[config.mk]
export PLATFORM = ihp-sg13g2
export DESIGN_NAME = issue_ctrl
export DESIGN_NICKNAME = d
export VERILOG_FILES = /design/src/rtl/issue_ctrl_pkg.sv /design/src/rtl/issue_pair_check.sv /design/src/rtl/issue_ctrl.sv
export SDC_FILE = /design/constraint.sdc
export NUM_CORES = 1
export LEC_CHECK = 0
export ABC_CLOCK_PERIOD_IN_PS = 1100
export BUFFER_PORTS_ARGS = -buffer_cell sg13g2_buf_4
export CAP_MARGIN = 10
export CORE_AREA = 25 25 88 91
export CTS_CLUSTER_SIZE = 6
export DETAILED_ROUTE_END_ITERATION = 8
export DIE_AREA = 0 0 113 116
export PLACE_DENSITY = 0.73
export SLEW_MARGIN = 10
export SYNTH_ARGS = -nofsm -noshare
export SYNTH_HDL_FRONTEND = slang
export SYNTH_SLANG_ARGS = --single-unit
[constraint.sdc]
create_clock -name clk -period 1.1 [get_ports clk]
set_clock_uncertainty 0.05 [all_clocks]
set_input_delay 0.22 -clock clk [delete_from_list [all_inputs] [get_ports clk]]
set_output_delay 0.22 -clock clk [all_outputs]
set_load 0.05 [all_outputs]
[src/rtl/issue_ctrl_pkg.sv]
// issue_ctrl_pkg: dequeue-mode constants and FSM state encodings shared by the issue controller
package issue_ctrl_pkg;
  localparam logic [1:0] ISSUE_NONE   = 2'b00;
  localparam logic [1:0] ISSUE_SINGLE = 2'b01;
  localparam logic [1:0] ISSUE_DUAL   = 2'b11;
  typedef enum logic [1:0] {
    IC_NORMAL  = 2'd0,
    IC_DS_ONLY = 2'd1,
    IC_SERIAL  = 2'd2
  } ic_state_e;
endpackage

[src/rtl/issue_pair_check.sv]
// issue_pair_check: decides whether slot1 is hazard-free and may issue alongside slot0
module issue_pair_check (
  input  logic [1:0] sv,
  input  logic       exc1,
  input  logic       priv1,
  input  logic       br1,
  input  logic       raw,
  input  logic       sc,
  output logic       slot1_clean,
  output logic       can_pair
);
  assign slot1_clean = (sv == 2'b11) && !exc1 && !priv1 && !raw && !sc;
  // a branch in slot1 would separate from its delay slot, so it never pairs behind a plain slot0
  assign can_pair    = slot1_clean && !br1;
endmodule

[src/rtl/issue_ctrl.sv]
// issue_ctrl: picks 0/1/2 instructions to issue per cycle; ISSUE_PERF_CNT_EN adds dual/single/bubble counters
module issue_ctrl
  import issue_ctrl_pkg::*;
#(
  parameter int PERF_W = 32
) (
  input  logic              clk,
  input  logic              rst,
  input  logic              SBA_flush_w_i,
  input  logic              CP0_excOccur_w_i,
  input  logic [1:0]        IQ_supplyValid_i,
  input  logic [1:0]        IQ_hasException_i,
  input  logic [1:0]        ID_isBranch_i,
  input  logic [1:0]        ID_isPriv_i,
  input  logic              ID_raw_i,
  input  logic              ID_structConflict_i,
  input  logic              EXE_ready_i,
  input  logic              EXE_drained_i,
  output logic [1:0]        ID_upDateMode_o,
  output logic [1:0]        ID_issueValid_o,
  output logic [1:0]        ID_state_o,
  output logic [PERF_W-1:0] ID_dualCnt_o,
  output logic [PERF_W-1:0] ID_singleCnt_o,
  output logic [PERF_W-1:0] ID_bubbleCnt_o
);
  ic_state_e  state_q, state_d, cur;
  logic [1:0] mode, sv;
  logic       flush, slot1_clean, can_pair;
  assign sv    = IQ_supplyValid_i;
  assign flush = SBA_flush_w_i || CP0_excOccur_w_i;
  assign cur   = rst ? state_q : IC_NORMAL;
  issue_pair_check u_pair (
    .sv          (sv),
    .exc1        (IQ_hasException_i[1]),
    .priv1       (ID_isPriv_i[1]),
    .br1         (ID_isBranch_i[1]),
    .raw         (ID_raw_i),
    .sc          (ID_structConflict_i),
    .slot1_clean (slot1_clean),
    .can_pair    (can_pair)
  );
  // flush beats backpressure, which beats the per-state issue rules
  always_comb begin
    mode    = ISSUE_NONE;
    state_d = cur;
    if (flush) begin
      state_d = IC_NORMAL;
    end else if (EXE_ready_i) begin
      case (cur)
        IC_NORMAL: begin
          if (sv == 2'b00) mode = ISSUE_NONE;
          else if (IQ_hasException_i[0]) mode = ISSUE_SINGLE;
          else if (ID_isPriv_i[0]) begin
            mode    = ISSUE_SINGLE;
            state_d = IC_SERIAL;
          end else if (ID_isBranch_i[0]) begin
            mode    = (sv == 2'b11) ? (slot1_clean ? ISSUE_DUAL : ISSUE_SINGLE) : ISSUE_NONE;
            state_d = (sv == 2'b11 && !slot1_clean) ? IC_DS_ONLY : IC_NORMAL;
          end else mode = can_pair ? ISSUE_DUAL : ISSUE_SINGLE;
        end
        IC_DS_ONLY: begin
          mode    = (sv != 2'b00) ? ISSUE_SINGLE : ISSUE_NONE;
          state_d = (sv == 2'b00) ? IC_DS_ONLY :
                    (ID_isPriv_i[0] && !IQ_hasException_i[0]) ? IC_SERIAL : IC_NORMAL;
        end
        IC_SERIAL: state_d = EXE_drained_i ? IC_NORMAL : IC_SERIAL;
        default:   state_d = IC_NORMAL;
      endcase
    end
  end
  // state register
  always_ff @(posedge clk) begin
    if (!rst) state_q <= IC_NORMAL;
    else      state_q <= state_d;
  end
  assign ID_upDateMode_o = mode;
  assign ID_issueValid_o = mode;
  assign ID_state_o      = state_q;
`ifdef ISSUE_PERF_CNT_EN
  logic [PERF_W-1:0] dual_q, dual_d, single_q, single_d, bubble_q, bubble_d;
  // wrap-around usage counters; flushes leave them untouched
  always_comb begin
    dual_d   = dual_q + PERF_W'(mode == ISSUE_DUAL);
    single_d = single_q + PERF_W'(mode == ISSUE_SINGLE);
    bubble_d = bubble_q + PERF_W'(sv != 2'b00 && EXE_ready_i && !flush && mode == ISSUE_NONE);
  end
  // counter registers
  always_ff @(posedge clk) begin
    if (!rst) begin
      dual_q   <= '0;
      single_q <= '0;
      bubble_q <= '0;
    end else begin
      dual_q   <= dual_d;
      single_q <= single_d;
      bubble_q <= bubble_d;
    end
  end
  assign ID_dualCnt_o   = dual_q;
  assign ID_singleCnt_o = single_q;
  assign ID_bubbleCnt_o = bubble_q;
`else
  assign ID_dualCnt_o   = '0;
  assign ID_singleCnt_o = '0;
  assign ID_bubbleCnt_o = '0;
`endif
endmodule

==> run metrics, run 1 <==
status=finished, final reports clean; # diodes=0; Num CTS Buffers=3; tap cells=0; share of layout cells above drive strength 1=20.9%; All-Layer GR Usage=approximately 4.2%; width of the die=between 100 and 150 um; crit-path max FO=4; mux cell area share after synthesis=0%; First-pass DRT Iterations=3; net switching power=slightly below 0.4 mW; port bufs=21; largest net degree at the start of global routing=6; RePlAce Congestion=roughly 0.6; clk sink count=2; Initial Utilization=a little over a quarter; Syn Std Cell Area=approximately 1100 um^2; Final Util=around 39%; H-tree depth=1; die area=approximately 13000 um^2; Cell Area, Placed=around 1400 um^2; Hold Path Sink=ID_state_o[1]; Clock Path Buffers=2; Metal2 WL=around 2200 um; largest family of logic cells by synthesized area=buffers and inverters; Tightest Pin Transition=about 0.16 ns; Top FF cell, synth=dfrbpq_1; mean area per synthesized cell=around 8.4 um^2; global-route wire length before repair=5460 um; Root Buffer=buf_2; dpl hpwl=4170 um; FP Rows=17; Detailed Route WL=around 4400 um; RSZ-0062 raised after global routing=true; drt drc=0; sequential area share after synthesis=a little under a tenth; CTS clock-pin slew for the worst setup and hold paths=around 0.02 ns; vias in the first global route=roughly 530; Hold WS=0.304 ns; Max-Slew Margin vs Limit=approximately 94%; combinational power share=about 70%; PwrDens=between 300 and 400 nW/um^2; Post-CTS Hold Buffers=0; R2R depth=5; R2R Path Start=ID_state_o[0]; DR vias/cell=between 2 and 3; total power=0.583 mW; Slew Viols, Final=0; Worst Path Required=approximately 0.83 ns; #FFs+latches synth=2; Metal4 Track Usage GR=0%; initial antenna violation count=0; clock network power share=12.8%; Yosys top cell area share=65.9%; Metal2 Usage GRT=under 10%; Die Y=approximately 120 um; fillers=~260; most common cell in the netlist=buf_1; largest area contributor in the synthesized netlist=buf_1; Ys Warns=1; Reg-to-Reg End=ID_state_o[0]; Pint=roughly 0.20 mW; WL Metal4=about 2 um; Core Area=between 4000 and 5000 um^2; switch share=66.3%; final setup fails=0; Layout area overhead=43.2%; global route hottest layer=Metal2; pins over their fanout limit=0; R2R setup slack=~0.22 ns; HP Start=rst; simple-gate share of the synthesized area=a little under a fifth; hold path cells=3; Fin. Hold Viols=0; worst path arrival time=between 0.8 and 0.9 ns; MaxCap Viol Count=0; Tmin final=1.08 ns; Synth area leaders=buf_1, dfrbpq_1, o21ai_1, nand2_1, nand3_1; xor/xnor share of the synthesized area=0%; routed length per placed instance=between 20 and 30 um; Min-Delay Path Class=primary input to register; design area=approximately 1500 um^2; Tcrit/Tclk final=98.1%; synth unique cells=18; Worst Setup End Kind=output port; Via Count=between 400 and 500; Routed Antenna Nets=0; CP startpoint kind=register; Total Neg Setup Slack=0 ns; synthesized instance count=about 130; # IOs=around 120; Detailed Route Iter0 Violations=12; critical path class=register to output port; synth cell count leaders=buf_1, nand2_1, o21ai_1, nand3_1; Max IR drop VDD=about 3.4 mV; grt total ovfl=0; NumNets Final=around 180; Seq pwr share=17.1%; Worst-Skew Late Latency=roughly 0.12 ns; CTS tree=done; max frequency=927 MHz; LEAKAGE=162 nW; DR WL Metal3=between 2000 and 2500 um; complex-gate fraction of the synthesized area=between 4 and 5%; max reg flops=2; GR Metal3 Demand/Resource=7.39%
==> what timing repair did <==
item / in CTS / in global routing
resized for setup: 0 / 7
setup buffers: 0 / 4
setup endpoints to repair: 0 / 4
==> cell usage in the layout (no fill, tap or decap), drive strengths merged <==
master	count
and3	1
nor3	1
nor4	2
a21oi	1
tielo	96
nand2	5
nor2	2
nand3	3
tiehi	2
nand2b	2
and4	1
inv	1
or2	2
o21ai	4
dfrbpq	2
buf	31
nand4	2
==> per-layer routing <==
| metal | share of wire [%] | vias to the layer above |
|---|---|---|
| Metal1 | - | 268 |
| Metal2 | 49 | 186 |
| Metal3 | 51 | 2 |
| Metal4 | 0.046 | 0 |
| Metal5 | 0 | - |
==> per-stage QoR <==
stage,setup slack (ns),instances
floorplan,-0.136,225
finish,0.0208,158
detailed placement,0.0108,151
CTS,0.00828,154
global route,-0.0381,158
global placement,0.0297,151
==> worst max path at each step <==
stage               cells after the start                  to  slack (ns)     startpoint
finish                                  6  ID_upDateMode_o[0]        0.02  ID_state_o[0]
detailed placement                      5  ID_issueValid_o[1]        0.01       ID_raw_i
floorplan                               4  ID_upDateMode_o[1]       -0.14       ID_raw_i
CTS                                     5  ID_issueValid_o[1]       0.008       ID_raw_i
global route                            5  ID_upDateMode_o[0]       -0.04  ID_state_o[1]
global placement                        5  ID_upDateMode_o[1]        0.03       ID_raw_i
==> critical path, cell delays in order, from the launching register on <==
cell and delay, ns:
dfrbpq_2 0.20, nand2_2 0.05, nand3_1 0.05, buf_1 0.08, nand2_1 0.07, a21oi_2 0.11
buf_8 0.12
==> layout make-up <==
type	count	area, um^2	area share [%]
Clock buffer	3	27.2	1.76
Inverter	1	5.44	0.352
Multi-Input combinational cell	26	278	18.0
Sequential cell	2	102	6.57
Tie cell	98	711	46.0
Timing Repair Buffer	28	423	27.3
==> kinds of logic (layout without fill, tap and decap cells) <==
family	after synthesis	after routing
buffers and inverters	99	32
and+or+nand+nor	21	21
AOI/OAI and AO/OA	5	5
other	2	98
DFF	2	2
==> power groups by stage <==
stage,registers [mW],logic [mW],clock network (mW)
finish,0.0998,0.408,0.0749
global route,0.0997,0.429,0.0846
CTS,0.0999,0.375,0.0764
detailed placement,0.101,0.375,0
global placement,0.101,0.375,0
floorplan,0.101,0.403,0
Note: power is estimated with default switching activity, not from simulation.
==> inputs of run 2 (changes only) <==
--- a/config.mk
+++ b/config.mk
@@ -12,8 +12,9 @@
 export CTS_CLUSTER_SIZE = 6
 export DETAILED_ROUTE_END_ITERATION = 8
 export DIE_AREA = 0 0 113 116
-export PLACE_DENSITY = 0.73
+export PLACE_DENSITY = 0.74
 export SLEW_MARGIN = 10
 export SYNTH_ARGS = -nofsm -noshare
 export SYNTH_HDL_FRONTEND = slang
+export SYNTH_HIERARCHICAL = 1
 export SYNTH_SLANG_ARGS = --single-unit
==> run 2 against run 1 <==
Effect of this change:
- the flow now finishes with violations (negative setup slack)
- fmax down 15%
- utilization up 2.9 points
- critical path depth up 8
- largest power group unchanged
==> run metrics, run 2 <==
status=complete, but fails checks; failing checks=negative setup slack; DR vias/cell=between 3 and 4; # IOs=approximately 120; Clock Path Buffers=2; Min-Delay Path Class=primary input to register; complex-gate fraction of the synthesized area=roughly 7%; design area=between 1500 and 2000 um^2; critical path class=primary input to register; width of the die=~110 um; grt total ovfl=0; xor/xnor share of the synthesized area=0%; # diodes=0; Layout area overhead=47.1%; R2R depth=3; Worst Setup End Kind=register; RSZ-0062 raised after global routing=true; pins over their fanout limit=0; tap cells=0; crit-path max FO=2; synth unique cells=19; H-tree depth=1; largest area contributor in the synthesized netlist=buf_1; Cell Area, Placed=1490 um^2; Die Y=between 100 and 150 um; Tmin final=1.26 ns; Seq pwr share=between 15 and 20%; LEAKAGE=about 150 nW; Max-Slew Margin vs Limit=between 90 and 100%; commonest non-fill, non-tap cell in the layout=tielo; CP startpoint kind=primary input; mux cell area share after synthesis=0%; max frequency=791 MHz; Ys Warns=4; fillers=277; R2R setup slack=~0.31 ns; commonest cells after routing, fill and taps aside=tielo, buf_1, buf_4; combinational power share=around two thirds; simple-gate share of the synthesized area=between 10% and 20%; Slew Viols, Final=0; mean area per synthesized cell=8.42 um^2; CTS tree=done; Final Util=41.4%; Core Area=approximately 4000 um^2; Total Neg Setup Slack=-0.570 ns; max reg flops=2; dpl hpwl=4210 um; Tcrit/Tclk final=115%; FP Rows=17; final instance count without filler cells=173; Worst Path Required=between 1 and 1.5 ns; routed length per placed instance=roughly 27 um; synthesized instance count=134; sequential area share after synthesis=just under 9%; RePlAce Congestion=0.605; global-route wire length before repair=5760 um; MaxCap Viol Count=0; Reg-to-Reg End=ID_state_o[0]; most common cell in the netlist=buf_1; worst setup margin=-0.164 ns; worst slack, placed=-0.151 ns; Root Buffer=buf_2; clock network power share=about 15%; drt drc=0; Pint=roughly 0.21 mW; worst path arrival time=around 1.2 ns; NumNets Final=between 150 and 200; PwrDens=between 300 and 400 nW/um^2; Yosys top cell area share=between 60 and 70%; Tightest Pin Transition=~0.18 ns; All-Layer GR Usage=under 10%; Worst-Skew Late Latency=about 0.13 ns; switch share=between 60% and 70%; Detailed Route WL=roughly 4700 um; Detailed Route Iter0 Violations=41; placed cell count=160; First-pass DRT Iterations=4; Hold Path Sink=ID_state_o[1]; Top FF cell, synth=dfrbpq_1; #FFs+latches synth=2; Synth area leaders=buf_1, dfrbpq_1, o21ai_1, nand2_1, a21oi_1; Syn Std Cell Area=approximately 1100 um^2; HP Start=rst; R2R Path Start=ID_state_o[1]; die area=between 10000 and 15000 um^2; Via Count=~570; largest family of logic cells by synthesized area=buffers and inverters; synth cell count leaders=buf_1, nand2_1, o21ai_1; port bufs=21; hold path cells=3; initial antenna violation count=0; vias in the first global route=583; Max IR drop VDD=between 4 and 5 mV; largest net degree at the start of global routing=7; Num CTS Buffers=3; Routed Antenna Nets=0; total power=around 0.61 mW; Hold WS=between 0.2 and 0.25 ns; Fin. Hold Viols=0; Initial Utilization=~28%; clk sink count=2; CTS clock-pin slew for the worst setup and hold paths=0.03 ns; net switching power=between 0.3 and 0.4 mW; final setup fails=5; share of layout cells above drive strength 1=about 17%
run 2: worst max-delay path by stage:
| stage | startpoint | end | cells past startpoint |
|---|---|---|---|
| final | ID_isPriv_i[1] | ID_state_o[0] | 14 |
| after global routing | ID_isPriv_i[1] | ID_state_o[0] | 14 |
| after detailed placement | IQ_hasException_i[1] | ID_upDateMode_o[1] | 7 |
| after CTS | IQ_hasException_i[1] | ID_upDateMode_o[1] | 7 |
| after floorplan | ID_state_o[0] | ID_upDateMode_o[0] | 4 |
| after global placement | IQ_hasException_i[1] | ID_upDateMode_o[1] | 7 |
run 2: what timing repair did:
action | 4_1_cts | 5_1_grt
pin swaps | 2 | 4
resized for setup | 4 | 4
setup buffers | 1 | 8
endpoints found under the setup margin | 4 | 4
hold buffers | 0 | 0
run 2: layer usage:
metal	wire length (um)	share of wire, %	track usage (%)	up-vias
Metal2	2430	52	11.0	251
Metal4	91	1.9	0	0
Metal5	0	0	0	-
Metal1	-	-	-	305
Metal3	2170	46	7.42	10
run 2: power by group through the flow:
stage | Clock, mW | Sequential, mW | Combinational [mW]
finish | 0.0933 | 0.0996 | 0.415
global route | 0.104 | 0.0995 | 0.437
CTS | 0.0962 | 0.0995 | 0.387
detailed placement | 0 | 0.100 | 0.378
global placement | 0 | 0.100 | 0.378
floorplan | 0 | 0.101 | 0.402
run 2: critical path, stage by stage:
cell and delay [ns]:
buf_4 0.05, or2_1 0.13, nor3_2 0.13, buf_1 0.10, buf_1 0.07, buf_1 0.06, buf_1 0.06, buf_1 0.06
buf_1 0.06, buf_1 0.06, buf_1 0.06, inv_1 0.03, nand4_1 0.04, a21oi_1 0.07
run 2: logic make-up (layout without fill, tap and decap cells):
| family | after synthesis | after routing |
|---|---|---|
| buffers and inverters | 101 | 44 |
| other | 2 | 98 |
| AO/OA/AOI/OAI | 8 | 8 |
| flip-flops | 2 | 2 |
| AND/OR/NAND/NOR | 21 | 21 |
run 2: cell type report:
cell class / instances / area [um^2] / share of cell area (%)
Inverter: 3 / 16.3 / 0.984
Clock buffer: 4 / 34.5 / 2.08
Multi-Input combinational cell: 29 / 308 / 18.6
Timing Repair Buffer: 37 / 490 / 29.5
Sequential cell: 2 / 99.8 / 6.01
Tie cell: 98 / 711 / 42.8
==> inputs of run 3 (changes only) <==
--- a/config.mk
+++ b/config.mk
@@ -5,7 +5,7 @@
 export SDC_FILE = /design/constraint.sdc
 export NUM_CORES = 1
 export LEC_CHECK = 0
-export ABC_CLOCK_PERIOD_IN_PS = 1100
+export ABC_CLOCK_PERIOD_IN_PS = 1200
 export BUFFER_PORTS_ARGS = -buffer_cell sg13g2_buf_4
 export CAP_MARGIN = 10
 export CORE_AREA = 25 25 88 91
@@ -13,6 +13,7 @@
 export DETAILED_ROUTE_END_ITERATION = 8
 export DIE_AREA = 0 0 113 116
 export PLACE_DENSITY = 0.74
+export REMOVE_ABC_BUFFERS = 1
 export SLEW_MARGIN = 10
 export SYNTH_ARGS = -nofsm -noshare
 export SYNTH_HDL_FRONTEND = slang
==> constraint.sdc (replaced) <==
create_clock -name clk -period 1.2 [get_ports clk]
set_clock_uncertainty 0.05 [all_clocks]
set_input_delay 0.24 -clock clk [delete_from_list [all_inputs] [get_ports clk]]
set_output_delay 0.24 -clock clk [all_outputs]
set_load 0.05 [all_outputs]
==> run 3 against run 2 <==
Effect of this change:
- die area unchanged
- the flow still finishes with violations (negative setup slack)
- critical path type is now primary input to output port
- flip-flop and latch count unchanged
- worst setup slack improved by 0.028 ns
- first-iteration DRC count decreased by 17%
- clock-buffer cell count decreased by 1
- hold slack improved by 0.031 ns
- total power decreased by 8.0%
- critical path depth decreased by 6
- highest routed layer unchanged
- register-to-register slack improved by 0.11 ns
- global-route usage increased by 0.094 points
- combinational power decreased by 5.1%
==> run metrics, run 3 (same netlist as run 2, synthesis figures left out) <==
Worst-Skew Late Latency=0.13 ns; combinational power share=70.5%; Max IR drop VDD=around 1.5 mV; Max-Slew Margin vs Limit=between 90% and 100%; net switching power=~0.36 mW; pins over their fanout limit=0; placed cell count=about 160; FP Rows=17; dpl hpwl=~4300 um; H-tree depth=1; Final Util=between 40% and 50%; Reg-to-Reg End=ID_state_o[0]; Top delay family on crit path=simple AND/OR/NAND/NOR gates; Routed Antenna Nets=0; global-route wire length before repair=6030 um; final instance count without filler cells=170; MaxCap Viol Count=0; max reg flops=2; Num CTS Buffers=3; CTS tree=done; Fin. Hold Viols=0; worst slack, placed=-0.195 ns; Min-Delay Path Class=primary input to register; PwrDens=approximately 330 nW/um^2; clk sink count=2; Metal2 WL=2590 um; width of the die=113 um; crit-path max FO=2; Tcrit/Tclk final=111%; Hold WS=0.242 ns; worst path arrival time=1.05 ns; R2R depth=3; CP startpoint kind=primary input; tap cells=0; max incr delay on CP=0.13 ns; status=complete, but fails checks; First-pass DRT Iterations=4; LEAKAGE=between 100 and 150 nW; die area=between 10000 and 15000 um^2; Worst Setup End Kind=output port; CP max-delay cell=nor3_2; Tightest Pin Transition=between 0.15 and 0.2 ns; commonest cells after routing, fill and taps aside=tielo, buf_4, buf_1; critical path launch point=IQ_hasException_i[1]; Die Y=roughly 120 um; commonest non-fill, non-tap cell in the layout=tielo; Via Count=about 530; Seq pwr share=16.3%; # IOs=118; drt drc=0; Slew Viols, Final=0; RePlAce Congestion=0.592; clock network power share=between 10% and 20%; share of layout cells above drive strength 1=around a fifth; DR WL Metal3=2030 um; worst setup path endpoint=ID_issueValid_o[1]; failing checks=negative setup slack; Worst Path Required=between 0.9 and 1 ns; Clock Path Buffers=2; vias in the first global route=between 600 and 700; Detailed Route WL=~4600 um; Initial Utilization=between 20% and 30%; DR vias/cell=slightly above 3; Layout area overhead=50.2%; routed length per placed instance=roughly 27 um; largest net degree at the start of global routing=7; Post-CTS Hold Buffers=0; CTS clock-pin slew for the worst setup and hold paths=~0.03 ns; NumNets Final=188; final setup fails=4; R2R Path Start=ID_state_o[1]; initial antenna violation count=0; All-Layer GR Usage=approximately 4.6%; stages on the worst setup path=8; Detailed Route Iter0 Violations=34; switch share=~65%; worst setup margin=-0.136 ns; Tmin final=~1.3 ns; Root Buffer=buf_2; # diodes=0; grt total ovfl=0; Core Area=between 4000 and 5000 um^2; R2R setup slack=between 0.4 and 0.5 ns; Pint=approximately 0.19 mW; critical path class=primary input to output port; WL Metal4=roughly 28 um; port bufs=21; max frequency=roughly 750 MHz; crit path cell chain=buf_8 > or2_1 > buf_1 > nor3_2 > nand4_1 > and2_1 > nor3_2 > buf_8; Critical path buffers and inverters=3; RSZ-0062 raised after global routing=true
## run 3: cell count changes in the layout (fill, tap and decap cells not counted)
| cell | before | now |
|---|---|---|
| dfrbpq_1 | 1 | 2 |
| buf_16 | 1 | 2 |
| buf_8 | 4 | 5 |
| dfrbpq_2 | 1 | 0 |
| nand2_2 | 0 | 1 |
| buf_1 | 16 | 11 |
| nand2_1 | 4 | 3 |
## run 3: worst register-to-register path, stage by stage, from the launching register on
cell,delay [ns]
dfrbpq_1,0.22
o21ai_1,0.14
nand4_1,0.16
a21oi_1,0.09
## run 3: worst min path at each step
stage                             start            end  slack (ns)  cells after the start
after global routing                rst  ID_state_o[1]        0.25                      3
after detailed placement  ID_state_o[1]  ID_state_o[1]        0.30                      2
after floorplan                     rst  ID_state_o[0]        0.28                      2
final                               rst  ID_state_o[1]        0.24                      3
after CTS                           rst  ID_state_o[1]        0.23                      3
after global placement    ID_state_o[1]  ID_state_o[1]        0.30                      2
## run 3: through the flow
stage,power [mW],instance area (um^2),setup TNS (ns)
floorplan,0.397,1110,-2.57
global placement,0.439,1480,-0.550
detailed placement,0.439,1480,-0.508
CTS,0.533,1690,-0.354
global route,0.586,1690,-0.642
finish,0.559,1690,-0.295
## run 3: cell type report
| cell class | count | area (um^2) |
|---|---|---|
| clock buffers | 3 | 27.2 |
| multi-input cells | 29 | 312 |
| inverters | 3 | 16.3 |
| repair buffers | 35 | 530 |
| flip-flops and latches | 2 | 98.0 |
| fillers | 273 | 2320 |
| tie cells | 98 | 711 |
## run 3: metal layers
layer	share of wire [%]	track usage, %	vias up
Metal1	-	-	302
Metal2	56	12.3	217
Metal3	44	6.72	8
Metal4	0.60	0	0
Metal5	0	0	-
## run 3: power by group through the flow
stage / Clock [mW] / Sequential [mW] / Combinational [mW]
final: 0.0736 / 0.0912 / 0.394
after detailed placement: 0 / 0.0919 / 0.347
after global routing: 0.0801 / 0.0912 / 0.415
after floorplan: 0 / 0.0924 / 0.304
after CTS: 0.0726 / 0.0912 / 0.369
after global placement: 0 / 0.0919 / 0.347
## run 3: repair_timing
item | 4_1_cts | 5_1_grt
pin swaps | 6 | 5
setup buffers | 9 | 1
gates resized for setup | 12 | 3
setup endpoints to repair | 4 | 5
